[src/rtl/key_counter.sv]
// Debounced, auto-repeating up/down/clear counter driven by three raw active-low buttons.
// A key held through reset is ignored until it has been seen released.
module key_counter #(
    parameter int DEBOUNCE     = 1_000_000,
    parameter int REPEAT_DELAY = 25_000_000,
    parameter int REPEAT_RATE  = 5_000_000,
    parameter int MAX_COUNT    = 999
) (
    input  logic       clk_50M,
    input  logic       rst_n,
    input  logic       key_up,
    input  logic       key_down,
    input  logic       key_clr,
    output logic [9:0] count,
    output logic       wrap
);

    localparam int DW       = $clog2(DEBOUNCE);
    localparam int HOLD_MAX = (REPEAT_DELAY > REPEAT_RATE) ? REPEAT_DELAY : REPEAT_RATE;
    localparam int HW       = $clog2(HOLD_MAX);
    localparam logic [9:0] MAX_VAL = 10'(MAX_COUNT);

    typedef enum logic [1:0] {
        IDLE   = 2'd0,
        DELAY  = 2'd1,
        REPEAT = 2'd2
    } state_t;

    // Key index: 0 = up, 1 = down, 2 = clear.
    logic [2:0]    keys_raw;
    logic [2:0]    sync1;
    logic [2:0]    sync2;
    logic [2:0]    stable;
    logic [2:0]    stable_q;
    logic [2:0]    armed;
    logic [2:0]    press;
    logic [DW-1:0] db_cnt [3];
    logic [1:0]    boot_sr;

    state_t        state;
    logic          dir_down;
    logic [HW-1:0] hold;

    logic          both_held;
    logic          active_released;
    logic          step_down;
    logic [9:0]    step_count;
    logic          step_wrap;
    logic [HW-1:0] hold_limit;

    assign keys_raw = {key_clr, key_down, key_up};

    // Synchronizers, per-key debounce, and the post-reset arming that keeps
    // a key held across reset from producing a press.
    always_ff @(posedge clk_50M or negedge rst_n) begin
        if (!rst_n) begin
            sync1    <= '1;
            sync2    <= '1;
            stable   <= '1;
            stable_q <= '1;
            armed    <= '0;
            boot_sr  <= '0;
            for (int i = 0; i < 3; i++) begin
                db_cnt[i] <= '0;
            end
        end else begin
            sync1    <= keys_raw;
            sync2    <= sync1;
            stable_q <= stable;
            boot_sr  <= {boot_sr[0], 1'b1};
            for (int i = 0; i < 3; i++) begin
                if (sync2[i] != stable[i]) begin
                    if (db_cnt[i] == DW'(DEBOUNCE - 1)) begin
                        stable[i] <= sync2[i];
                        db_cnt[i] <= '0;
                    end else begin
                        db_cnt[i] <= db_cnt[i] + 1'b1;
                    end
                end else begin
                    db_cnt[i] <= '0;
                end
                if (boot_sr[1] && stable[i] && sync2[i]) begin
                    armed[i] <= 1'b1;
                end
            end
        end
    end

    always_comb begin
        press           = stable_q & ~stable & armed;
        both_held       = ~stable[0] & ~stable[1];
        active_released = dir_down ? stable[1] : stable[0];
        hold_limit      = (state == DELAY) ? HW'(REPEAT_DELAY - 1) : HW'(REPEAT_RATE - 1);
        // In IDLE the direction comes from the press itself; otherwise from the latched key.
        step_down       = (state == IDLE) ? ~press[0] : dir_down;
        step_count      = '0;
        step_wrap       = 1'b0;
        if (step_down) begin
            if (count == 10'd0) begin
                step_count = MAX_VAL;
                step_wrap  = 1'b1;
            end else begin
                step_count = count - 10'd1;
            end
        end else begin
            if (count >= MAX_VAL) begin
                step_count = 10'd0;
                step_wrap  = 1'b1;
            end else begin
                step_count = count + 10'd1;
            end
        end
    end

    always_ff @(posedge clk_50M or negedge rst_n) begin
        if (!rst_n) begin
            state    <= IDLE;
            count    <= '0;
            wrap     <= 1'b0;
            hold     <= '0;
            dir_down <= 1'b0;
        end else begin
            wrap <= 1'b0;
            if (press[2]) begin
                count <= '0;
                state <= IDLE;
            end else begin
                case (state)
                    IDLE: begin
                        if (!both_held && (press[0] || press[1])) begin
                            count    <= step_count;
                            wrap     <= step_wrap;
                            dir_down <= ~press[0];
                            hold     <= '0;
                            state    <= DELAY;
                        end
                    end
                    DELAY, REPEAT: begin
                        if (active_released || both_held) begin
                            state <= IDLE;
                        end else if (hold == hold_limit) begin
                            count <= step_count;
                            wrap  <= step_wrap;
                            hold  <= '0;
                            state <= REPEAT;
                        end else begin
                            hold <= hold + 1'b1;
                        end
                    end
                    default: state <= IDLE;
                endcase
            end
        end
    end

endmodule

[config.mk]
export PLATFORM = ihp-sg13g2
export DESIGN_NAME = key_counter
export DESIGN_NICKNAME = d
export VERILOG_FILES = /design/src/rtl/key_counter.sv
export SDC_FILE = /design/constraint.sdc
export NUM_CORES = 1
export LEC_CHECK = 0
export BUFFER_PORTS_ARGS = -buffer_cell sg13g2_buf_2
export CAP_MARGIN = 25
export CORE_ASPECT_RATIO = 0.8
export CORE_MARGIN = 30
export CORE_UTILIZATION = 40
export DETAILED_ROUTE_END_ITERATION = 16
export GPL_TIMING_DRIVEN = 0
export HOLD_SLACK_MARGIN = 0.03
export PLACE_DENSITY = 0.67
export RECOVER_POWER = 25
export SYNTH_ARGS = -nofsm -noshare
export SYNTH_HDL_FRONTEND = slang
export SYNTH_SLANG_ARGS = --single-unit
[constraint.sdc]
create_clock -name clk_50M -period 1.18 [get_ports clk_50M]
set_input_delay 0.236 -clock clk_50M [delete_from_list [all_inputs] [get_ports clk_50M]]
set_output_delay 0.236 -clock clk_50M [all_outputs]
set_load 0.005 [all_outputs]
[ihp-sg13g2_excerpts/config.mk]
# From ihp-sg13g2/config.mk (excerpt)
# A value set with ?= is a default, which the design's own settings replace.
export DONT_USE_CELLS += \
sg13g2_lgcp_1 \
sg13g2_sighold \
sg13g2_slgcp_1 \
sg13g2_dfrbp_2
export IO_PLACER_V ?= Metal2
export IO_PLACER_H ?= Metal3
export MIN_ROUTING_LAYER    ?= Metal2
export MAX_ROUTING_LAYER    ?= Metal5
[ihp-sg13g2_excerpts/tech.lef]
# From ihp-sg13g2/lef/sg13g2_tech.lef (excerpt)
LAYER Metal1
  TYPE ROUTING ;
  DIRECTION HORIZONTAL ;
  PITCH 0.42 ;
  WIDTH 0.16 ;
END Metal1
LAYER Metal2
  TYPE ROUTING ;
  DIRECTION VERTICAL ;
  PITCH 0.48 ;
  WIDTH 0.20 ;
END Metal2
LAYER Metal3
  TYPE ROUTING ;
  DIRECTION HORIZONTAL ;
  PITCH 0.42 ;
  WIDTH 0.20 ;
END Metal3
LAYER Metal4
  TYPE ROUTING ;
  DIRECTION VERTICAL ;
  PITCH 0.48 ;
  WIDTH 0.20 ;
END Metal4
LAYER Metal5
  TYPE ROUTING ;
  DIRECTION HORIZONTAL ;
  PITCH 0.42 ;
  WIDTH 0.20 ;
END Metal5
# From ihp-sg13g2/lef/sg13g2_stdcell.lef (excerpt)
SITE CoreSite
  CLASS CORE ;
  SIZE 0.48 BY 3.78 ;
END CoreSite
[ihp-sg13g2_excerpts/setRC.tcl]
# From ihp-sg13g2/setRC.tcl (excerpt)
# kohm/um and pF/um, for estimates until the routed wires are extracted.
set_layer_rc -layer Metal2 -resistance 2.53519E-03 -capacitance 1.69121E-04
set_layer_rc -layer Metal3 -resistance 1.54329E-03 -capacitance 1.82832E-04
set_layer_rc -layer Metal4 -resistance 6.31424E-04 -capacitance 1.66454E-04
set_layer_rc -layer Metal5 -resistance 6.84051E-04 -capacitance 8.57431E-05
set_wire_rc -signal -resistance 2.07259E-03 -capacitance 1.73072E-04
set_wire_rc -clock -resistance 2.48603E-03 -capacitance 1.44812E-04
[ihp-sg13g2_excerpts/cells.lib]
/* Excerpt of the cell library that the flow read, with its values unchanged. It holds, for a
   selection of cell families, the type with the most total area after synthesis of run 1. Some
   cells of the worst setup path after layout of run 1 are included. Some of that path's arcs have
   their delay table, with only the index points near the path's slews and loads. Further tables are
   examples, with their first few index points only. Everything else is left out. */
/* ihp-sg13g2/lib/sg13g2_stdcell_typ_1p20V_25C.lib */
library (sg13g2_stdcell_typ_1p20V_25C) {
  delay_model : table_lookup;
  capacitive_load_unit (1,pf);
  leakage_power_unit : "1pW";
  time_unit : "1ns";
  voltage_unit : "1V";
  nom_temperature : 25;
  nom_voltage : 1.2;
  operating_conditions (sg13g2_stdcell_typ_1p20V_25C) {
    process : 1;
    temperature : 25;
    voltage : 1.2;
  }
  power_lut_template (POWER_7x7ds1) {
    variable_1 : input_transition_time;
    variable_2 : total_output_net_capacitance;
  }
  lu_table_template (TIMING_DELAY_7x7ds1) {
    variable_1 : input_net_transition;
    variable_2 : total_output_net_capacitance;
  }
  power_lut_template (passive_POWER_7x1ds1) {
    variable_1 : input_transition_time;
  }
  cell (sg13g2_a21oi_2) {
    area : 14.5152;
    pin (Y) {
      direction : "output";
      function : "!((A1*A2)+B1)";
      timing () {
        related_pin : "A2";
        timing_sense : negative_unate;
        timing_type : combinational;
        cell_fall (TIMING_DELAY_7x7ds1) {
          index_1 ("0.0186, 0.0966, 0.174");
          index_2 ("0.001, 0.0468");
          values ( \
            "0.0407251, 0.137925", \
            "0.0687005, 0.175312", \
            "0.0866366, 0.20758" \
          );
        }
      }
    }
    pin (A1) {
      direction : "input";
      capacitance : 0.00581304;
    }
    pin (A2) {
      direction : "input";
      capacitance : 0.00608028;
    }
    pin (B1) {
      direction : "input";
      capacitance : 0.00564011;
    }
  }
  cell (sg13g2_and4_2) {
    area : 16.3296;
    pin (X) {
      direction : "output";
      function : "(A*B*C*D)";
      timing () {
        related_pin : "D";
        timing_sense : positive_unate;
        timing_type : combinational;
        cell_rise (TIMING_DELAY_7x7ds1) {
          index_1 ("0.0186, 0.0966");
          index_2 ("0.001, 0.0468");
          values ( \
            "0.16799, 0.266941", \
            "0.1966, 0.295924" \
          );
        }
      }
    }
    pin (A) {
      direction : "input";
      capacitance : 0.00237367;
    }
    pin (B) {
      direction : "input";
      capacitance : 0.00249258;
    }
    pin (C) {
      direction : "input";
      capacitance : 0.00249039;
    }
    pin (D) {
      direction : "input";
      capacitance : 0.0024971;
    }
  }
  cell (sg13g2_buf_2) {
    area : 9.072;
    pin (X) {
      direction : "output";
      function : "A";
      timing () {
        related_pin : "A";
        timing_sense : positive_unate;
        timing_type : combinational;
        cell_rise (TIMING_DELAY_7x7ds1) {
          index_1 ("0.0186, 0.0966, 0.174");
          index_2 ("0.001, 0.0468, 0.078");
          values ( \
            "0.0560683, 0.126202, 0.169967", \
            "0.0935084, 0.164723, 0.20844", \
            "0.117733, 0.190429, 0.234213" \
          );
        }
      }
    }
    pin (A) {
      direction : "input";
      capacitance : 0.00261926;
    }
  }
  cell (sg13g2_dfrbpq_1) {
    area : 48.9888;
    cell_leakage_power : 510.516;
    pin (Q) {
      direction : "output";
      function : "IQ";
    }
    pin (CLK) {
      direction : "input";
      capacitance : 0.00276968;
      internal_power () {
        rise_power (passive_POWER_7x1ds1) {
          index_1 ("0.0186, 0.0966, 0.174");
          values ( \
            "0.0110468, 0.0106605, 0.0106869" \
          );
        }
      }
    }
    pin (D) {
      direction : "input";
      capacitance : 0.00141962;
    }
    pin (RESET_B) {
      direction : "input";
      capacitance : 0.00508666;
    }
    ff (IQ,IQN) {
      clear : "RESET_B'";
      clocked_on : "CLK";
      next_state : "D";
    }
  }
  cell (sg13g2_dfrbpq_2) {
    area : 50.8032;
    pin (Q) {
      direction : "output";
      function : "IQ";
      timing () {
        related_pin : "CLK";
        timing_sense : non_unate;
        timing_type : rising_edge;
        cell_rise (TIMING_DELAY_7x7ds1) {
          index_1 ("0.0186, 0.0966");
          index_2 ("0.001, 0.0468");
          values ( \
            "0.167479, 0.239245", \
            "0.205028, 0.276785" \
          );
        }
      }
    }
    pin (CLK) {
      direction : "input";
      capacitance : 0.00277906;
    }
    pin (D) {
      direction : "input";
      capacitance : 0.00142328;
    }
    pin (RESET_B) {
      direction : "input";
      capacitance : 0.00513072;
    }
    ff (IQ,IQN) {
      clear : "RESET_B'";
      clocked_on : "CLK";
      next_state : "D";
    }
  }
  cell (sg13g2_nand2_1) {
    area : 7.2576;
    cell_leakage_power : 81.2456;
    pin (Y) {
      direction : "output";
      function : "!(A*B)";
    }
    pin (A) {
      direction : "input";
      capacitance : 0.00288593;
    }
    pin (B) {
      direction : "input";
      capacitance : 0.00297812;
    }
  }
  cell (sg13g2_nand3_1) {
    area : 9.072;
    pin (Y) {
      direction : "output";
      function : "!(A*B*C)";
      timing () {
        related_pin : "B";
        timing_sense : negative_unate;
        timing_type : combinational;
        cell_fall (TIMING_DELAY_7x7ds1) {
          index_1 ("0.0186, 0.0966");
          index_2 ("0.001, 0.0234");
          values ( \
            "0.0533148, 0.188643", \
            "0.0793009, 0.223065" \
          );
        }
      }
    }
    pin (A) {
      direction : "input";
      capacitance : 0.00287977;
    }
    pin (B) {
      direction : "input";
      capacitance : 0.00300949;
    }
    pin (C) {
      direction : "input";
      capacitance : 0.00297917;
    }
  }
  cell (sg13g2_nor2_1) {
    area : 7.2576;
    cell_leakage_power : 82.9235;
    pin (Y) {
      direction : "output";
      function : "!(A+B)";
      internal_power () {
        related_pin : "B";
        rise_power (POWER_7x7ds1) {
          index_1 ("0.0186, 0.0966, 0.174");
          index_2 ("0.001, 0.0234, 0.039");
          values ( \
            "0.00214703, 0.00254861, 0.00255102", \
            "0.00206685, 0.00230515, 0.00233929", \
            "0.00221496, 0.00228389, 0.00230219" \
          );
        }
      }
    }
    pin (A) {
      direction : "input";
      capacitance : 0.00304068;
    }
    pin (B) {
      direction : "input";
      capacitance : 0.00291906;
    }
  }
  cell (sg13g2_or3_1) {
    area : 12.7008;
    pin (X) {
      direction : "output";
      function : "(A+B+C)";
      timing () {
        related_pin : "C";
        timing_sense : positive_unate;
        timing_type : combinational;
        cell_fall (TIMING_DELAY_7x7ds1) {
          index_1 ("0.0966, 0.174");
          index_2 ("0.001, 0.0234, 0.039");
          values ( \
            "0.141305, 0.216676, 0.254781", \
            "0.164365, 0.241043, 0.27962" \
          );
        }
      }
    }
    pin (A) {
      direction : "input";
      capacitance : 0.00259423;
    }
    pin (B) {
      direction : "input";
      capacitance : 0.00252763;
    }
    pin (C) {
      direction : "input";
      capacitance : 0.00240308;
    }
  }
  cell (sg13g2_xor2_1) {
    area : 14.5152;
    cell_leakage_power : 184.817;
    pin (X) {
      direction : "output";
      function : "(A^B)";
    }
    pin (A) {
      direction : "input";
      capacitance : 0.00574527;
    }
    pin (B) {
      direction : "input";
      capacitance : 0.00513561;
    }
  }
}
# The excerpt's cells in the synthesized netlist of run 1
# synth_cells_by_type
lib_cell	count	total_area_um2
dfrbpq_1	116	5682.7
nor2_1	88	638.7
xor2_1	40	580.6
nand2_1	51	370.1
nand3_1	37	335.7
buf_2	16	145.2
a21oi_2	7	101.6
or3_1	8	101.6
other types (27)	304	3336.4
total	667	11292.5

# Slew, load and delay along the final worst setup path of run 1
# Loads are pin plus wire capacitance. Wire resistance can move a delay away from a plain table lookup.
# layout_launch
kind	register to register
launch_clock_arrival_ns	0.3582
# layout_arcs
lib_cell	arc	edge_in_out	wire_delay_in_ns	input_slew_ns	fanout	load_pF	cell_delay_ns	out_arrival_ns
dfrbpq_2	CLK -> Q	rise -> rise	0.0000	0.0230	2	0.0122	0.1871	0.5452
and4_2	D -> X	rise -> rise	0.0002	0.0385	2	0.0179	0.2118	0.7572
nand3_1	B -> Y	rise -> fall	0.0002	0.0688	3	0.0137	0.1498	0.9072
or3_1	C -> X	fall -> fall	0.0002	0.1425	2	0.0094	0.1835	1.0909
buf_2	A -> X	fall -> fall	0.0001	0.0535	2	0.0102	0.0896	1.1806
o21ai_1	A1 -> Y	fall -> rise	0.0002	0.0291	1	0.0096	0.1308	1.3116
buf_2	A -> X	rise -> rise	0.0002	0.1323	6	0.0312	0.1517	1.4635
buf_1	A -> X	rise -> rise	0.0003	0.0750	1	0.0093	0.0981	1.5619
a21oi_2	A2 -> Y	rise -> fall	0.0001	0.0477	1	0.0084	0.0675	1.6294
nor2_2	B -> Y	fall -> rise	0.0001	0.0471	1	0.0031	0.0454	1.6749
# layout_capture
arrival_time_ns	1.6750
t_required_ns	1.4242
path_slack_ns	-0.2508

==> results.sh, run 1 <==
export IMPL_outcome="complete, but fails checks"
export IMPL_violations="max-fanout violations, negative setup slack"
export IMPL_clkLatencyLatePin_ns=0.36
export IMPL_htree_num_levels=5
export IMPL_rsz0062_at_grt="yes"
export IMPL_drt_iter0_drc=300
export IMPL_drt_vias_per_instance=6.20
export IMPL_cts_root_buf="buf_8"
export IMPL_drc=0
export IMPL_worst_slack_ns=-0.251
export IMPL_avgRoutedWirePerCell_um=24.5
export IMPL_pwr_share_clk_pct=50.4
export IMPL_cp_slowest_cell="and4_2"
export IMPL_leakage_nw=922
export IMPL_ys_flop_type="dfrbpq_1"
export IMPL_die_area_um2=52100
export IMPL_critPathKind="reg2reg"
export IMPL_critPathMaxFanout=6
export IMPL_die_h_um=210
export IMPL_nets=864
export IMPL_swShare_pct=15.2
export IMPL_seq_area_frac_synth_pct=50.3
export IMPL_grt_pass1_vias=5425
export IMPL_ys_types=35
export IMPL_routed_wl_mm=21.3
export IMPL_slew_headroom_pct=89.8
export IMPL_vias=5392
export IMPL_fmax_ghz=0.699
export IMPL_p_sw_w=0.00169
export IMPL_cp_end_kind="flop"
export IMPL_post_route_util_pct=53.4
export IMPL_port_buffers=15
export IMPL_maxCapViolCount=0
export IMPL_hold_ws_ns=0.190
export IMPL_rows=39
export IMPL_avgSynthCellArea_um2=16.9
export IMPL_period_share_pct=121
export IMPL_worst_slew_pin_slew_ns=0.256
export IMPL_diodes=0
export IMPL_path_cells="and4_2, nand3_1, or3_1, buf_2, o21ai_1, buf_2, buf_1, a21oi_2, nor2_2"
export IMPL_ios=16
export IMPL_grt_overflow_total=0
export IMPL_seqPwrFrac_pct=48.2
export IMPL_fin_crit_ns=1.43
export IMPL_syn_nets=672
export IMPL_yosysWarnings=1
export IMPL_synth_seq_cells=116
export IMPL_dp_hpwl_mm=13.4
export IMPL_antenna_found_initial=0
export IMPL_power_density_nw_per_um2=755
export IMPL_crit_path_max_incr_delay_ns=0.21
export IMPL_final_layout_size_suffix_gt1_share_pct=24.6
export IMPL_dr_pass1_iters=6
export IMPL_fin_skew_ns=0.00463
export IMPL_worstPathBufferInverterCount=3
export IMPL_clk_pin_slew_ns=0.03
export IMPL_place_ws_ns=-0.538
export IMPL_hp_class="reg2reg"
export IMPL_fin_total_pwr_w=0.0111
export IMPL_grt_usage_pct=5.34
export IMPL_gp_congestion=0.481
export IMPL_cts_tree="built"
export IMPL_critPathArrivalTime_ns=1.67
export IMPL_drtAntennaViolNets=0
export IMPL_cts_max_path_buffers=3
export IMPL_grt_pass1_wl_mm=34.0
export IMPL_numClockSinks=116
export IMPL_start_util_pct=40.9
export IMPL_fin_tns_setup_ns=-7.05
export IMPL_final_max_slew_viol_count=0
export IMPL_areaGrowthSynthToFinish_pct=30.5
export IMPL_vdd_drop_max_mv=7.90
export IMPL_internal_power_w=0.00944
export IMPL_hold_viol=0
export IMPL_die_w_um=248
export IMPL_drv_fanout=1
export IMPL_setup_viol=47
export IMPL_synth_area_um2=11300
export IMPL_critPathLaunchType="flop"
export IMPL_power_frac_comb_pct=1.4
export IMPL_crit_family="simple AND/OR/NAND/NOR gates"
export IMPL_cts_buffers=49
export IMPL_grt_max_degree=17
export IMPL_cp_required_ns=1.42
export IMPL_syn_inst=667
export IMPL_cp_common_cell="buf_2"
export IMPL_core_um2=27600
export IMPL_tap_cells=0
cells by family (layout without fill, tap and decap cells):
kind of cell	Yosys count	after routing	synth area share [%]
compound gates	80	80	7.37
xor+xnor	72	72	9.25
flops	116	116	50.3
other cells	1	1	0.0643
buf+inv	71	273	5.80
simple gates	318	318	25.7
mux	9	9	1.45
worst register-to-register path, delay by kind of cell (launching register included):
kind	cells	stage delay, ns
buffers and inverters	3	0.34
flip-flops	1	0.19
AO/OA/AOI/OAI	2	0.20
AND/OR/NAND/NOR	4	0.59
power groups by stage:
stage	clock network (W)	registers (W)	logic (W)
after floorplan	0	0.00540	0.0000457
after global placement	0	0.00542	0.000108
after detailed placement	0	0.00541	0.000133
after CTS	0.00565	0.00536	0.000154
after global routing	0.00588	0.00537	0.000169
final	0.00561	0.00537	0.000151
worst paths after layout:
check                      startpoint          to  slack [ns]  cells past startpoint
max in group asynchronous       rst_n  db_cnt[58]        0.31                      4
hold reg to reg              sync1[0]    sync2[0]        0.19                      0
hold / removal               sync1[0]    sync2[0]        0.19                      0
min in group asynchronous       rst_n        wrap        0.32                      2
setup reg to reg              hold[1]    state[1]       -0.25                      9
setup / recovery              hold[1]    state[1]       -0.25                      9
flip-flops by register name, indices dropped and copies added, names as in the netlist:
signal / flops
db_cnt: 60
hold: 25
count: 10
armed: 3
stable: 3
stable_q: 3
sync1: 3
sync2: 3
boot_sr: 2
state: 2
dir_down: 1
wrap: 1
final cells by class:
class	count	area (µm²)
buffer	33	474
clock buffer	49	1500
clock inverter	12	65.3
fill	1461	12900
inverter	25	136
multi-input combinational	479	5180
sequential	116	5720
tie	1	7.26
timing repair buffer	154	1660
synth_stat cells, types with 10 or more instances:
master	instances	area share, %
nor2_1	88	5.7
inv_1	25	1.2
nor3_1	11	0.88
o21ai_1	34	2.7
or2_1	10	0.80
and2_1	16	1.3
buf_2	16	1.3
a21oi_1	18	1.4
nand2_1	51	3.3
xor2_1	40	5.1
nand4_1	19	1.8
nand3_1	37	3.0
nor4_1	13	1.3
nor2b_1	13	1.0
and4_1	12	1.5
nor2_2	10	0.96
dfrbpq_1	116	50
buf_1	19	1.2
xnor2_1	32	4.1
layer usage:
metal	vias up	routed length, µm	GRT usage, %	part of all wire, %
Metal1	2746	-	-	-
Metal2	2486	11600	13.4	55
Metal5	-	0	0	0
Metal4	0	926	0.115	4.3
Metal3	160	8730	8.38	41
cells in the final DEF (no fill, tap or decap), types with 6 or more instances in the layout:
master / count
and4_1: 10
nand2_2: 6
a22oi_1: 8
nor2_2: 19
buf_1: 110
or3_1: 8
buf_4: 9
buf_16: 24
nor2_1: 79
a21oi_2: 17
nand4_1: 19
a21oi_1: 8
inv_1: 37
xor2_1: 40
nor2b_1: 10
nand2b_1: 6
xnor2_1: 32
dfrbpq_1: 96
nor4_1: 9
nor3_2: 10
dfrbpq_2: 20
or2_1: 9
buf_2: 38
nand3_1: 37
buf_8: 52
o21ai_1: 34
nor3_1: 6
a21o_1: 9
nand2_1: 45
and2_1: 13
mux2_1: 8
repair_timing:
| action | in CTS | in global routing |
|---|---|---|
| endpoints found under the hold margin | 3 | 0 |
| resized for setup | 87 | 51 |
| hold buffers | 3 | 0 |
| setup endpoints to repair | 66 | 73 |
| pin swaps | 55 | 57 |
| setup buffers | 72 | 38 |
per-stage QoR:
stage	cells	instance area [µm²]
floorplan	667	11300
global placement	682	11400
detailed placement	715	11700
CTS	844	14400
global route	869	14700
finish	869	14700
Note: power is estimated with default switching activity, not from simulation.
==> inputs of run 2 (changes only) <==
--- a/config.mk
+++ b/config.mk
@@ -13,7 +13,7 @@
 export DETAILED_ROUTE_END_ITERATION = 16
 export GPL_TIMING_DRIVEN = 0
 export HOLD_SLACK_MARGIN = 0.03
-export PLACE_DENSITY = 0.67
+export PLACE_DENSITY = 0.65
 export RECOVER_POWER = 25
 export SYNTH_ARGS = -nofsm -noshare
 export SYNTH_HDL_FRONTEND = slang
==> constraint.sdc (replaced) <==
create_clock -name clk_50M -period 1.45 [get_ports clk_50M]
set_input_delay 0.29 -clock clk_50M [delete_from_list [all_inputs] [get_ports clk_50M]]
set_output_delay 0.29 -clock clk_50M [all_outputs]
set_load 0.005 [all_outputs]
==> run 2 against run 1 <==
The flow still finishes with violations (max-fanout violations, negative setup slack). Cell area down 7.2%. Clock power fell by 19%. Flip-flop and latch count stayed put. Routed wire length is 9.2% lower. Non-clock buffer count decreased by 54. Via count decreased by 6.5%. Die area did not move. Critical path depth is the same. Clock skew up 0.0059 ns. Register-to-register slack improved by 0.20 ns. Maximum frequency is 4.7% lower. Sequential share of layout area rose by 2.8 points. Critical path type unchanged. Largest power group unchanged.
==> results.sh, run 2 (synthesis results as in run 1) <==
export IMPL_clkLatencyLatePin_ns=0.36
export IMPL_hold_ws_ns=0.0444
export IMPL_ios=16
export IMPL_top_register="db_cnt"
export IMPL_final_cells=815
export IMPL_diodes=0
export IMPL_drv_fanout=1
export IMPL_internal_power_w=0.00767
export IMPL_outcome="complete, but fails checks"
export IMPL_final_layout_size_suffix_gt1_share_pct=16.7
export IMPL_pwr_share_clk_pct=50.6
export IMPL_start_util_pct=40.9
export IMPL_gp_congestion=0.481
export IMPL_power_frac_comb_pct=1.2
export IMPL_grt_overflow_total=0
export IMPL_dp_cells=717
export IMPL_swShare_pct=15.2
export IMPL_final_cell_mix="112 x dfrbpq_1, 86 x nor2_1, 79 x buf_1"
export IMPL_cp_end_kind="flop"
export IMPL_grt_usage_pct=4.83
export IMPL_violations="max-fanout violations, negative setup slack"
export IMPL_grt_max_degree=17
export IMPL_seqPwrFrac_pct=48.3
export IMPL_drt_vias_per_instance=6.19
export IMPL_die_area_um2=52100
export IMPL_dr_pass1_iters=4
export IMPL_cp_required_ns=1.70
export IMPL_tap_cells=0
export IMPL_vias=5044
export IMPL_drtAntennaViolNets=0
export IMPL_crit_path_max_incr_delay_ns=0.23
export IMPL_rsz0062_at_grt="yes"
export IMPL_grt_pass1_wl_mm=31.0
export IMPL_htree_num_levels=5
export IMPL_critPathKind="reg2reg"
export IMPL_maxCapViolCount=0
export IMPL_cts_max_path_buffers=3
export IMPL_cts_root_buf="buf_8"
export IMPL_die_w_um=248
export IMPL_layout_commonest_cell="dfrbpq_1"
export IMPL_drc=0
export IMPL_hp_class="in2reg"
export IMPL_vdd_drop_max_mv=7.48
export IMPL_worst_slack_ns=-0.0509
export IMPL_core_um2=27600
export IMPL_reg_largest_list="db_cnt (60), hold (25), count (10)"
export IMPL_cp_slowest_cell="xor2_1"
export IMPL_drt_iter0_drc=262
export IMPL_fin_tns_setup_ns=-0.255
export IMPL_critPathMaxFanout=8
export IMPL_post_route_util_pct=49.6
export IMPL_clk_pin_slew_ns=0.02
export IMPL_antenna_found_initial=0
export IMPL_leakage_nw=966
export IMPL_cts_buffers=49
export IMPL_dp_hpwl_mm=13.3
export IMPL_power_density_nw_per_um2=661
export IMPL_fin_skew_ns=0.0105
export IMPL_largest_reg_flops=60
export IMPL_fin_crit_ns=1.50
export IMPL_numClockSinks=116
export IMPL_path_cells="xor2_1, buf_1, nand3_1, nor4_1, a21oi_1, buf_4, buf_2, and2_1, a21o_1"
export IMPL_worst_slew_pin_slew_ns=0.243
export IMPL_critPathLaunchType="flop"
export IMPL_die_h_um=210
export IMPL_period_share_pct=104
export IMPL_slew_headroom_pct=90.3
export IMPL_p_sw_w=0.00138
export IMPL_avgRoutedWirePerCell_um=23.7
export IMPL_hold_viol=0
export IMPL_port_buffers=15
export IMPL_grt_pass1_vias=5034
export IMPL_fmax_ghz=0.666
export IMPL_areaGrowthSynthToFinish_pct=21.1
export IMPL_routed_wl_mm=19.3
export IMPL_final_max_slew_viol_count=0
export IMPL_nets=810
export IMPL_rows=39
export IMPL_cts_tree="built"
export IMPL_critPathArrivalTime_ns=1.75
export IMPL_setup_viol=15
==> run 2: cell types whose count changed in the layout (fill, tap and decap cells not counted), sizes merged <==
cell / before / now
dlygate4sd3: 3 / 2
buf: 233 / 180
==> run 2: cell type report <==
class / instances / area, µm²
Fill cell: 1531 / 13900
Sequential cell: 116 / 5690
Multi-Input combinational cell: 479 / 5000
Clock buffer: 49 / 1500
Timing Repair Buffer: 88 / 766
Buffer: 45 / 517
Inverter: 25 / 136
Clock inverter: 12 / 65.3
Tie cell: 1 / 7.26
==> run 2: final timing paths <==
kind	depth (start not counted)	startpoint	endpoint	slack, ns
worst max-delay path	9	state[1]	count[2]	-0.05
worst min-delay path	2	key_up	sync1[0]	0.04
worst max register to register	9	state[1]	count[2]	-0.05
worst min register to register	0	sync1[2]	sync2[2]	0.19
max in group asynchronous	5	rst_n	db_cnt[51]	0.37
min in group asynchronous	2	rst_n	count[9]	0.37
==> run 2: timing repair <==
item,4_1_cts,5_1_grt
hold endpoints to repair,2,0
endpoints found under the setup margin,30,31
resized for setup,11,21
hold buffers,2,0
pin swaps,7,23
setup buffers,9,27
==> run 2: power by group through the flow <==
stage                     clock (W)  combinational [W]  sequential [W]
after floorplan                   0          0.0000372         0.00440
after global placement            0          0.0000883         0.00441
after detailed placement          0           0.000108         0.00440
after CTS                   0.00461           0.000112         0.00436
after global routing        0.00479           0.000122         0.00437
final                       0.00457           0.000108         0.00437
==> run 2: critical path, delay by kind of cell (launching register included) <==
kind	cells	cell delay [ns]
AND/OR/NAND/NOR	3	0.34
XOR/XNOR	1	0.23
buffers and inverters	3	0.36
AO/OA/AOI/OAI	2	0.24
flip-flops	1	0.22
==> run 2: stage by stage <==
| stage | setup slack, ns | total power [W] | instance area (µm²) |
|---|---|---|---|
| detailed placement | -0.347 | 0.00451 | 11700 |
| global route | -0.121 | 0.00928 | 13700 |
| floorplan | 0.169 | 0.00443 | 11300 |
| finish | -0.0509 | 0.00905 | 13700 |
| global placement | -0.510 | 0.00449 | 11400 |
| CTS | 0.00699 | 0.00909 | 13400 |
==> run 2: layer usage <==
| metal | share of wire, % | global-route usage (%) | wire (µm) |
|---|---|---|---|
| Metal4 | 4.0 | 0.198 | 775 |
| Metal2 | 51 | 11.5 | 9930 |
| Metal5 | 0 | 0 | 0 |
| Metal3 | 45 | 7.99 | 8620 |
==> inputs of run 3 (changes only) <==
--- a/config.mk
+++ b/config.mk
@@ -7,7 +7,7 @@
 export LEC_CHECK = 0
 export BUFFER_PORTS_ARGS = -buffer_cell sg13g2_buf_2
 export CAP_MARGIN = 25
-export CORE_ASPECT_RATIO = 0.8
+export CORE_ASPECT_RATIO = 1.1
 export CORE_MARGIN = 30
 export CORE_UTILIZATION = 40
 export DETAILED_ROUTE_END_ITERATION = 16
==> run 3 against run 2 <==
First-iteration DRC count fell by 26%. Final cell count shrank 0.37%. Clock power about the same. Sequential power about the same. The flow finishes with violations (max-fanout violations). Count of clock-buffer cells in the layout is the same. Maximum frequency rose by 3.9%. Cell area rose by 0.27%. Die area decreased by 0.20%.
==> results.sh, run 3 (synthesis results as in run 1) <==
export IMPL_seqPwrFrac_pct=48.4
export IMPL_port_buffers=15
export IMPL_grt_overflow_total=0
export IMPL_critPathMaxFanout=6
export IMPL_die_h_um=236
export IMPL_ios=16
export IMPL_layout_commonest_cell="dfrbpq_1"
export IMPL_dp_cells=717
export IMPL_swShare_pct=14.9
export IMPL_cts_tree="built"
export IMPL_areaGrowthSynthToFinish_pct=21.5
export IMPL_clk_pin_slew_ns=0.02
export IMPL_fin_crit_ns=1.45
export IMPL_hold_viol=0
export IMPL_antenna_found_initial=0
export IMPL_leakage_nw=977
export IMPL_core_um2=27800
export IMPL_diodes=0
export IMPL_hold_ws_ns=0.192
export IMPL_internal_power_w=0.00767
export IMPL_cts_max_path_buffers=3
export IMPL_critPathKind="reg2reg"
export IMPL_maxCapViolCount=0
export IMPL_largest_reg_flops=60
export IMPL_cp_end_kind="flop"
export IMPL_worst_slew_pin_slew_ns=0.266
export IMPL_reg_largest_list="db_cnt (60), hold (25), count (10)"
export IMPL_grt_pass1_wl_mm=30.5
export IMPL_die_area_um2=52000
export IMPL_avgRoutedWirePerCell_um=23.1
export IMPL_clkLatencyLatePin_ns=0.36
export IMPL_vdd_drop_max_mv=9.01
export IMPL_rsz0062_at_grt="yes"
export IMPL_top_register="db_cnt"
export IMPL_nets=807
export IMPL_drt_iter0_drc=195
export IMPL_final_cell_mix="110 x dfrbpq_1, 86 x nor2_1, 71 x buf_1"
export IMPL_fin_skew_ns=0.00491
export IMPL_final_layout_size_suffix_gt1_share_pct=17.9
export IMPL_critPathArrivalTime_ns=1.69
export IMPL_gp_congestion=0.473
export IMPL_power_density_nw_per_um2=658
export IMPL_tap_cells=0
export IMPL_start_util_pct=40.6
export IMPL_slew_headroom_pct=89.4
export IMPL_worst_slack_ns=0.00481
export IMPL_grt_max_degree=17
export IMPL_htree_num_levels=5
export IMPL_place_ws_ns=-0.291
export IMPL_violations="max-fanout violations"
export IMPL_cp_required_ns=1.69
export IMPL_period_share_pct=99.7
export IMPL_fmax_ghz=0.692
export IMPL_drv_fanout=1
export IMPL_dr_pass1_iters=4
export IMPL_vias=4975
export IMPL_drt_vias_per_instance=6.13
export IMPL_cts_root_buf="buf_8"
export IMPL_die_w_um=220
export IMPL_cts_buffers=49
export IMPL_final_max_slew_viol_count=0
export IMPL_outcome="complete, but fails checks"
export IMPL_rows=46
export IMPL_critPathLaunchType="flop"
export IMPL_drtAntennaViolNets=0
export IMPL_final_cells=812
export IMPL_routed_wl_mm=18.8
export IMPL_p_sw_w=0.00135
export IMPL_grt_pass1_vias=4956
export IMPL_hp_class="reg2reg"
export IMPL_dp_hpwl_mm=13.2
export IMPL_pwr_share_clk_pct=50.4
export IMPL_grt_usage_pct=4.90
export IMPL_setup_viol=0
export IMPL_drc=0
export IMPL_power_frac_comb_pct=1.2
export IMPL_numClockSinks=116
[run 3: cell count changes in the layout (fill, tap and decap cells not counted), sizes merged]
| cell | delta |
|---|---|
| buf | -4 |
| dlygate4sd3 | +1 |
[run 3: final timing paths]
kind	to	cells after the start	from	slack [ns]
setup reg to reg	hold[22]	9	hold[2]	0.005
min in group asynchronous	wrap	2	rst_n	0.30
max in group asynchronous	db_cnt[50]	5	rst_n	0.39
hold / removal	sync2[1]	0	sync1[1]	0.19
setup / recovery	hold[22]	9	hold[2]	0.005
hold reg to reg	sync2[1]	0	sync1[1]	0.19
[run 3: through the flow]
step                setup TNS, ns  total power, W  util, %  cell area [µm²]
floorplan                       0         0.00443        -            11300
global route               -0.277         0.00927     49.4            13700
detailed placement          -3.98         0.00451     42.0            11700
global placement           -53.32         0.00449     41.1            11400
finish                          0         0.00902     49.4            13700
CTS                             0         0.00908     48.3            13400
[run 3: worst max-delay path, stage by stage (launching register included)]
cell      delay [ns]
dfrbpq_2        0.19
and4_1          0.18
buf_8           0.09
nand3_1         0.13
or3_1           0.20
buf_2           0.09
o21ai_1         0.08
buf_2           0.13
o21ai_1         0.08
mux2_1          0.14
[run 3: layout make-up]
class | count | area, µm²
plain buffers | 44 | 497
clock buffers | 49 | 1500
clock inverters | 12 | 65.3
fillers | 1567 | 14100
inverters | 25 | 136
multi-input cells | 479 | 5010
flip-flops and latches | 116 | 5690
tie cells | 1 | 7.26
repair buffers | 86 | 800
[run 3: metal layers]
metal   track usage (%)  wire (µm)
Metal2             12.8      10700
Metal3             7.31       7690
Metal4           0.0759        420
Metal5                0          0
[run 3: power by group through the flow]
stage / sequential (W) / clock (W) / combinational, W
floorplan: 0.00440 / 0 / 0.0000372
global placement: 0.00441 / 0 / 0.0000877
detailed placement: 0.00440 / 0 / 0.000109
CTS: 0.00437 / 0.00460 / 0.000114
global route: 0.00437 / 0.00478 / 0.000122
finish: 0.00437 / 0.00454 / 0.000108
[run 3: repair_timing]
action,CTS,global route
resized for setup,13,32
endpoints found under the setup margin,30,36
endpoints found under the hold margin,3,0
gates cloned,0,0
setup buffers,10,24
pin swaps,7,19
hold buffers,3,0
